===== src/rtl/rr_grant_scheduler.sv =====
// Round-robin arbiter with grant hold: an owner keeps the resource until done or req drop.
// Optional macro ARB_TIMEOUT_EN revokes a grant after MAX_HOLD cycles when others are waiting.
module rr_grant_scheduler #(
    parameter  int NUM_REQ  = 4,
    parameter  int MAX_HOLD = 16,
    localparam int ID_W     = $clog2(NUM_REQ),
    localparam int CNT_W    = $clog2(MAX_HOLD + 1)
) (
    input  logic               clk,
    input  logic               rst,
    input  logic [NUM_REQ-1:0] req,
    input  logic [NUM_REQ-1:0] done,
    output logic [NUM_REQ-1:0] grant,
    output logic               grant_valid,
    output logic [ID_W-1:0]    grant_id,
    output logic [CNT_W-1:0]   hold_cnt,
    output logic               preempt
);

    typedef enum logic {S_IDLE, S_OWN} state_t;

    state_t             r_state, w_state_nxt;
    logic [NUM_REQ-1:0] r_grant, w_grant_nxt;
    logic               r_valid, w_valid_nxt;
    logic [ID_W-1:0]    r_id, w_id_nxt;
    logic [ID_W-1:0]    r_last, w_last_nxt;
    logic [CNT_W-1:0]   r_hold, w_hold_nxt;
    logic [ID_W-1:0]    w_winner, w_cand;
    logic               w_found, w_release, w_hold_max;
    int                 w_idx;
`ifdef ARB_TIMEOUT_EN
    logic               r_preempt, w_preempt_nxt;
`endif

    // Search starts just after the last winner, so the previous owner ranks last.
    always_comb begin
        w_found  = 1'b0;
        w_winner = '0;
        w_cand   = '0;
        w_idx    = 0;
        for (int i = 1; i <= NUM_REQ; i++) begin
            w_idx = int'(r_last) + i;
            if (w_idx >= NUM_REQ) w_idx = w_idx - NUM_REQ;
            w_cand = ID_W'(w_idx);
            if (!w_found && req[w_cand]) begin
                w_found  = 1'b1;
                w_winner = w_cand;
            end
        end
    end

    assign w_release  = done[r_id] | ~req[r_id];
    assign w_hold_max = (r_hold == CNT_W'(MAX_HOLD));

    // NOTE: every next-state signal gets its hold value first so no latch is inferred.
    always_comb begin
        w_state_nxt = r_state;
        w_grant_nxt = r_grant;
        w_valid_nxt = r_valid;
        w_id_nxt    = r_id;
        w_last_nxt  = r_last;
        w_hold_nxt  = r_hold;
`ifdef ARB_TIMEOUT_EN
        w_preempt_nxt = 1'b0;
`endif
        case (r_state)
            S_IDLE: begin
                if (w_found) begin
                    w_state_nxt = S_OWN;
                    w_grant_nxt = {{(NUM_REQ-1){1'b0}}, 1'b1} << w_winner;
                    w_valid_nxt = 1'b1;
                    w_id_nxt    = w_winner;
                    w_last_nxt  = w_winner;
                    w_hold_nxt  = CNT_W'(1);
                end
            end
            S_OWN: begin
                if (w_release) begin
                    w_state_nxt = S_IDLE;
                    w_grant_nxt = '0;
                    w_valid_nxt = 1'b0;
                    w_id_nxt    = '0;
                    w_hold_nxt  = '0;
                end
`ifdef ARB_TIMEOUT_EN
                else if (w_hold_max && |(req & ~r_grant)) begin
                    w_state_nxt   = S_IDLE;
                    w_grant_nxt   = '0;
                    w_valid_nxt   = 1'b0;
                    w_id_nxt      = '0;
                    w_hold_nxt    = '0;
                    w_preempt_nxt = 1'b1;
                end
`endif
                else if (!w_hold_max) begin
                    w_hold_nxt = r_hold + 1'b1;
                end
            end
            default: w_state_nxt = S_IDLE;
        endcase
    end

    // NOTE: sequential state uses non-blocking assignments so all registers update together.
    always_ff @(posedge clk or posedge rst) begin
        if (rst) begin
            r_state <= S_IDLE;
            r_grant <= '0;
            r_valid <= 1'b0;
            r_id    <= '0;
            r_last  <= ID_W'(NUM_REQ - 1);
            r_hold  <= '0;
        end else begin
            r_state <= w_state_nxt;
            r_grant <= w_grant_nxt;
            r_valid <= w_valid_nxt;
            r_id    <= w_id_nxt;
            r_last  <= w_last_nxt;
            r_hold  <= w_hold_nxt;
        end
    end

`ifdef ARB_TIMEOUT_EN
    always_ff @(posedge clk or posedge rst) begin
        if (rst) r_preempt <= 1'b0;
        else     r_preempt <= w_preempt_nxt;
    end
    assign preempt = r_preempt;
`else
    assign preempt = 1'b0;
`endif

    assign grant       = r_grant;
    assign grant_valid = r_valid;
    assign grant_id    = r_id;
    assign hold_cnt    = r_hold;

endmodule


===== config.mk =====
export PLATFORM = ihp-sg13g2
export DESIGN_NAME = rr_grant_scheduler
export DESIGN_NICKNAME = d
export VERILOG_FILES = /design/src/rtl/rr_grant_scheduler.sv
export SDC_FILE = /design/constraint.sdc
export NUM_CORES = 1
export LEC_CHECK = 0
export CORE_AREA = 17 17 80 83
export DETAILED_ROUTE_END_ITERATION = 10
export DIE_AREA = 0 0 97 100
export DONT_BUFFER_PORTS = 1
export GPL_ROUTABILITY_DRIVEN = 1
export GPL_TIMING_DRIVEN = 0
export HOLD_SLACK_MARGIN = 0.06
export PLACE_DENSITY_LB_ADDON = 0.12
export SLEW_MARGIN = 20
export SYNTH_ARGS = -nofsm -noshare
export SYNTH_HDL_FRONTEND = slang
export SYNTH_SLANG_ARGS = --single-unit
export TNS_END_PERCENT = 20

===== constraint.sdc =====
create_clock -name clk -period 1.85 [get_ports clk]
set_clock_uncertainty 0.05 [all_clocks]
set_input_delay 0.0925 -clock clk [delete_from_list [all_inputs] [get_ports clk]]
set_output_delay 0.0925 -clock clk [all_outputs]
set_load 0.02 [all_outputs]

==> impl_summary.txt, run 1 <==
----------------------------------------------------
[Global routing]
  Number of global-route vias before repair ... 597
  Wire length of the first global-routing pass ... 4000 um
  Metal2 layer usage reported by global route ... a little over a tenth
  Total GRT Usage ... 4.08%
  Maximum number of pins on one net before global-route repair ... 9
  Metal3 usage in global routing ... roughly 6.4%
  Global-route track usage on Metal4 ... 0%
  Total grt overflow ... 0
  Routing layer with the top usage in global route ... Metal2
  Initial antenna violation count ... 0

[Worst setup path]
  Reg2reg end ... hold_cnt[3]$_DFFE_PP0P_
  Critical path peak fanout ... 8
  Required time at the worst-slack endpoint ... 1.86 ns
  CP Data Arrival Time ... 1.17 ns
  Critical path endpoint category ... flip-flop
  Worst R2R Setup Slack ... 0.69 ns
  Setup CP Type ... flip-flop to flip-flop
  Critical Path Start ... grant_id[0]$_DFFE_PP0P_
  Capture point of the critical path ... hold_cnt[3]$_DFFE_PP0P_
  Number of cells on the worst reg-to-reg path ... 4
  Worst flop-to-flop path startpoint ... grant_id[0]$_DFFE_PP0P_
  Startpoint type of the worst setup path ... flip-flop

[Finish]
  Layout Utilization ... 40.5%
  Fin nets ... 104
  Fraction of layout instances using a drive strength above 1 ... ~11%
  Filler cell count in the final layout ... approximately 250
  Leading cell types in the layout, fill and taps excluded ... sg13g2_dfrbpq_1 (15), sg13g2_o21ai_1 (10), sg13g2_nand2b_1 (7), sg13g2_inv_1 (7)
  Ant. Diodes ... 0
  Layout Area Growth over Synthesis ... 4.47%
  Most common library cell in the layout ignoring fill and taps ... sg13g2_dfrbpq_1

[Power]
  Leakage power of the design ... 0.143 uW
  Power density over cell area ... 707 nW/um^2
  Max rail drop VDD ... 2.66 mV
  PnR Total Power ... 1080 uW

[Drt]
  Final routed DRC violation total ... 0
  Detailed Routing Iterations Pass 1 ... 4
  Total number of vias ... ~620
  Post-DR vias/cell ... 6.66
  1st-iter DRT viols ... 35
  Overall routed net length ... 2510 um
  Wire length per cell after detailed routing ... 27.0 um
  DRT Metal2 WL ... approximately 1300 um
  Routed length on Metal4 ... 31 um
  Detail Route Metal3 WL ... 1180 um
  Final ANT Viol Nets ... 0

[Yosys]
  Most area-consuming cells after synthesis ... sg13g2_dfrbpq_1 (50%), sg13g2_o21ai_1 (6.2%), sg13g2_a21o_1 (4.3%)
  Yosys cell types ... 27
  Fraction of post-synthesis cell area in the top cell type by area ... between 50 and 60%
  Per-instance average area after synthesis ... around 17 sq um
  Largest area contributor in the synthesized netlist ... sg13g2_dfrbpq_1
  Top_reg_cell synth ... sg13g2_dfrbpq_1
  Total of flip-flops plus latches after synthesis ... 15
  Synth warn ... 1
  Number of standard cells after synthesis ... 85
  Sequential fraction of the synthesis area ... 50.2%
  Post-Syn Area ... 1460 sq um
  Synthesized Nets ... between 90 and 100

[Place]
  I/O Buffers ... 0
  Post-detailed-placement half-perimeter wirelength ... 1910 um
  Final weighted congestion in routability-driven placement ... 0.455

[Clock tree]
  Post-CTS setup-driven buffer insertion count ... 0
  Number of hold-repair buffers added at the cts stage ... 0
  Buffers from clock root to sink, at most ... 2
  Inserted Clock Buffers ... 5
  Clock Latency Late Sink ... 0.18 ns
  Worst-path clk slew ... about 0.04 ns
  Clock sink count ... 15
  Root buf cell ... sg13g2_buf_2
  Resized cells post-CTS ... 0
  Clock tree from TritonCTS ... built
  H-tree depth ... 2

[Floorplan]
  I/O pin count ... 23
  Die Footprint ... 9700 sq um
  Core outline area ... 3770 sq um
  Height of the die ... 100 um
  Number of core rows ... 16
  Number of tap cells inserted ... 0
  Die Wd ... ~97 um
  Initial cell density of the core ... 38.7%

[Timing]
  Unrepaired setup endpoints after global routing ... no
  Final count of negative-setup-slack endpoints ... 0
  Setup TNS ... 0 ns
  Pins over their fanout limit ... 0
  Number of slew-limit violations in the final report ... 0
  Least-Margin Pin Slew ... about 0.43 ns
  Number of hold-slack violations in the final timing report ... 0
  Maximum frequency from static timing analysis ... 865 MHz
  Tmin final ... 1.16 ns
  Relative slew slack ... 82.9%
  Post-route fraction of the period consumed by the critical path ... between 60% and 70%

[Worst hold path]
  Hold WC Path Type ... input port to flip-flop
  Launch instance of the worst min-delay path ... req[3]

[Run status]
  Run status ... complete, no violations

[Flow run]
  Count of maximum capacitance violations ... 0

----------------------------------------------------
flip-flops by register name, summed over array words and instances (netlist names):
register and count:
grant 4, grant_id 2, hold_cnt 5, grant_valid 1, r_last 2, r_state 1
report_power, final:
part           internal (uW)  switching (uW)  total, uW
logic                    128             109        236
registers                597             122        719
clock network           54.9            69.9        125
worst min-delay path by stage:
| stage | endpoint | cells after the start |
|---|---|---|
| after floorplan | grant_valid | 0 |
| after global placement | hold_cnt[4] | 0 |
| after detailed placement | hold_cnt[4] | 0 |
| after CTS | grant[3]$_DFFE_PP0P_ | 4 |
| after global routing | hold_cnt[2]$_DFFE_PP0P_ | 4 |
| final | grant[3]$_DFFE_PP0P_ | 4 |
kinds of logic (layout without fill, tap and decap cells):
family | Yosys count | after routing | share of synthesized area [%]
DFF | 15 | 15 | 50.2
AOI/OAI and AO/OA | 23 | 23 | 16.0
buffers and inverters | 7 | 15 | 2.73
other | 1 | 1 | 0.496
and+or+nand+nor | 34 | 34 | 23.2
muxes | 4 | 4 | 6.33
xor gates and xnor gates | 1 | 1 | 0.993
metal layers:
layer / share of wire [%] / up-vias
Metal1: - / 322
Metal2: 52 / 289
Metal3: 47 / 6
Metal4: 1.2 / 2
Metal5: 0.080 / -
final cells by class:
type | count | area [sq um] | share of cell area, %
clock buffer | 5 | 45.4 | 2.97
buffer | 1 | 7.26 | 0.475
sequential | 15 | 735 | 48.1
inverter | 6 | 32.7 | 2.14
timing repair buffer | 2 | 14.5 | 0.950
multi-input combinational | 62 | 680 | 44.5
clock inverter | 1 | 5.44 | 0.356
tie | 1 | 7.26 | 0.475
stage by stage:
step                      setup slack (ns)  cells  hold WS (ns)  instance area, sq um
final                                0.693     93         0.120                  1530
after global routing                 0.599     93         0.139                  1530
after CTS                            0.667     93         0.109                  1530
after detailed placement             0.681     87         0.253                  1480
after global placement               0.688     85         0.251                  1460
after floorplan                      0.804     85         0.241                  1460
cell usage after synthesis, types with 2 or more instances:
library cell      n
sg13g2_inv_1      6
sg13g2_a21oi_1    6
sg13g2_nand2_1    6
sg13g2_nand2b_2   2
sg13g2_a21o_1     5
sg13g2_nor2b_2    2
sg13g2_dfrbpq_1  15
sg13g2_nor3_1     2
sg13g2_nor2_1     4
sg13g2_nand2b_1   7
sg13g2_and2_1     2
sg13g2_and3_1     2
sg13g2_mux2_1     3
sg13g2_o21ai_1   10
worst max-delay path, cell delays in order, from the launching register on:
cell and delay (ns):
sg13g2_dfrbpq_1 0.28, sg13g2_mux4_1 0.30, sg13g2_nand2b_2 0.19, sg13g2_o21ai_1 0.13, sg13g2_mux2_1 0.10
No activity file was read; power rests on OpenSTA's default activity.
==> run 2: changes to the inputs <==
clock period = 1.1 ns   (was 1.85 ns; I/O delays follow)
==> run 2 against run 1 <==
Effect of this change:
- register-to-register slack worse by 0.68 ns
- cell area rose by 3.8%
- global-route usage grew 0.078 points
- critical endpoint unchanged
- utilization increased by 1.5 points
- flip-flop and latch count unchanged
- sequential share of layout area shrank 1.5 points
- largest power group unchanged
- combinational power grew 82%
- total power is 72% higher
- first-iteration DRC count decreased by 20%
- count of clock-buffer cells in the layout did not move
- final cell count up 5.4%
==> impl_summary.txt, run 2 (same netlist as run 1, synthesis figures left out) <==
----------------------------------------------------
[Clock tree]
  Clock tree from TritonCTS ... built
  Inserted Clock Buffers ... 5
  Root buf cell ... sg13g2_buf_2
  H-tree depth ... 2
  Clock Latency Late Sink ... approximately 0.18 ns
  Buffers from clock root to sink, at most ... 2
  Worst-path clk slew ... 0.05 ns
  Clock sink count ... 15

[Worst setup path]
  CP Data Arrival Time ... ~1.1 ns
  Crit path largest cell delay ... ~0.27 ns
  Dominant delay contributor by cell family on the critical path ... multiplexers
  Critical path endpoint category ... flip-flop
  Setup CP Type ... flip-flop to flip-flop
  Critical path peak fanout ... 8
  List of cells traversed by the critical path ... mux4_1, nand2b_2, o21ai_1, mux2_1
  Startpoint type of the worst setup path ... flip-flop
  Required time at the worst-slack endpoint ... 1.12 ns
  CP max-delay cell ... sg13g2_mux4_1
  Worst R2R Setup Slack ... approximately 0.017 ns
  Worst Path Buf+Inv ... 0

[Global routing]
  Total GRT Usage ... 4.16%
  Total grt overflow ... 0
  Wire length of the first global-routing pass ... approximately 4000 um
  Number of global-route vias before repair ... between 600 and 700
  Initial antenna violation count ... 0
  Maximum number of pins on one net before global-route repair ... 9

[Finish]
  Most common library cell in the layout ignoring fill and taps ... sg13g2_dfrbpq_1
  Fraction of layout instances using a drive strength above 1 ... 14.3%
  Filler cell count in the final layout ... 242
  Max FFs per register ... 5
  Layout Area Growth over Synthesis ... 8.44%
  Leading cell types in the layout, fill and taps excluded ... sg13g2_dfrbpq_1 (13), sg13g2_o21ai_1 (10), sg13g2_nand2b_1 (7), sg13g2_inv_1 (7)
  Ant. Diodes ... 0
  Fin nets ... 109

[Drt]
  1st-iter DRT viols ... 28
  Detailed Routing Iterations Pass 1 ... 4
  Final routed DRC violation total ... 0
  Routed length on Metal4 ... 39 um
  Total number of vias ... 627
  Wire length per cell after detailed routing ... approximately 26 um
  Overall routed net length ... roughly 2500 um
  DRT Metal2 WL ... about 1300 um
  Detail Route Metal3 WL ... 1180 um
  Post-DR vias/cell ... 6.40
  Final ANT Viol Nets ... 0

[Floorplan]
  Core outline area ... 3770 sq um
  Die Footprint ... 9700 sq um
  I/O pin count ... 23
  Number of tap cells inserted ... 0
  Die Wd ... 97 um
  Initial cell density of the core ... 38.7%
  Number of core rows ... 16
  Height of the die ... 100 um

[Power]
  Leakage power of the design ... 0.141 uW
  Power density over cell area ... 1170 nW/um^2
  Max rail drop VDD ... between 5 and 6 mV
  PnR Total Power ... 1850 uW

[Flow run]
  Count of maximum capacitance violations ... 0

[Place]
  Post-detailed-placement half-perimeter wirelength ... 1910 um
  I/O Buffers ... 0
  Final weighted congestion in routability-driven placement ... 0.455
  Setup slack at placement ... -0.0687 ns

[Timing]
  Final count of negative-setup-slack endpoints ... 0
  Tmin final ... around 1.1 ns
  Post-route setup slack ... 0.0172 ns
  Least-Margin Pin Slew ... approximately 0.24 ns
  Pins over their fanout limit ... 0
  Setup TNS ... 0 ns
  Relative slew slack ... 90.6%
  Unrepaired setup endpoints after global routing ... yes
  Post-route fraction of the period consumed by the critical path ... 98.4%
  Number of slew-limit violations in the final report ... 0
  Number of hold-slack violations in the final timing report ... 0
  Maximum frequency from static timing analysis ... 924 MHz

[Run status]
  Run status ... complete, no violations

[Worst hold path]
  Hold WC Path Type ... input port to flip-flop

----------------------------------------------------
-- run 2: worst paths after layout --
check / cells past startpoint / end / startpoint
worst max-delay path: 4 / hold_cnt[3]$_DFFE_PP0P_ / grant_id[0]$_DFFE_PP0P_
worst min-delay path: 4 / hold_cnt[2]$_DFFE_PP0P_ / req[1]
worst max register to register: 4 / hold_cnt[3]$_DFFE_PP0P_ / grant_id[0]$_DFFE_PP0P_
worst min register to register: 2 / r_last[1]$_DFFE_PP1P_ / r_last[1]$_DFFE_PP1P_
max in group asynchronous: 2 / grant[1]$_DFFE_PP0P_ / rst
min in group asynchronous: 2 / r_state$_DFF_PP0_ / rst
-- run 2: cell type report --
class | count | area (sq um) | area share, %
Sequential cell | 15 | 738 | 46.6
Clock buffer | 5 | 45.4 | 2.86
Clock inverter | 1 | 5.44 | 0.343
Buffer | 1 | 7.26 | 0.458
Multi-Input combinational cell | 62 | 688 | 43.4
Timing Repair Buffer | 7 | 61.7 | 3.89
Tie cell | 1 | 7.26 | 0.458
Inverter | 6 | 32.7 | 2.06
-- run 2: timing repair --
item / 4_1_cts / 5_1_grt
endpoints found under the hold margin: 1 / 0
setup buffers: 2 / 2
pin swaps: 2 / 3
resized for setup: 2 / 1
setup endpoints to repair: 8 / 8
hold buffers: 1 / 0
-- run 2: report_power, final --
group	switching (uW)	internal, uW	total (uW)
combinational	192	237	429
sequential	203	1010	1210
clock	119	92.3	211
total	514	1340	1850
-- run 2: through the flow --
step,util (%),instances,instance area [sq um],hold WS (ns)
floorplan,-,85,1460,0.203
global placement,38.8,85,1460,0.213
detailed placement,39.1,87,1480,0.216
CTS,41.6,96,1570,0.0859
global route,42.0,98,1590,0.101
finish,42.0,98,1590,0.0840
-- run 2: worst reg2reg max path, stage by stage, from the launching register on --
cell             delay, ns
sg13g2_dfrbpq_2       0.24
sg13g2_mux4_1         0.27
sg13g2_nand2b_2       0.18
sg13g2_o21ai_1        0.12
sg13g2_mux2_1         0.11
-- run 2: layer usage --
layer / global-route usage [%] / part of all wire (%)
Metal3: 6.38 / 46
Metal2: 10.9 / 52
Metal5: 0 / 0
Metal4: 0 / 1.5
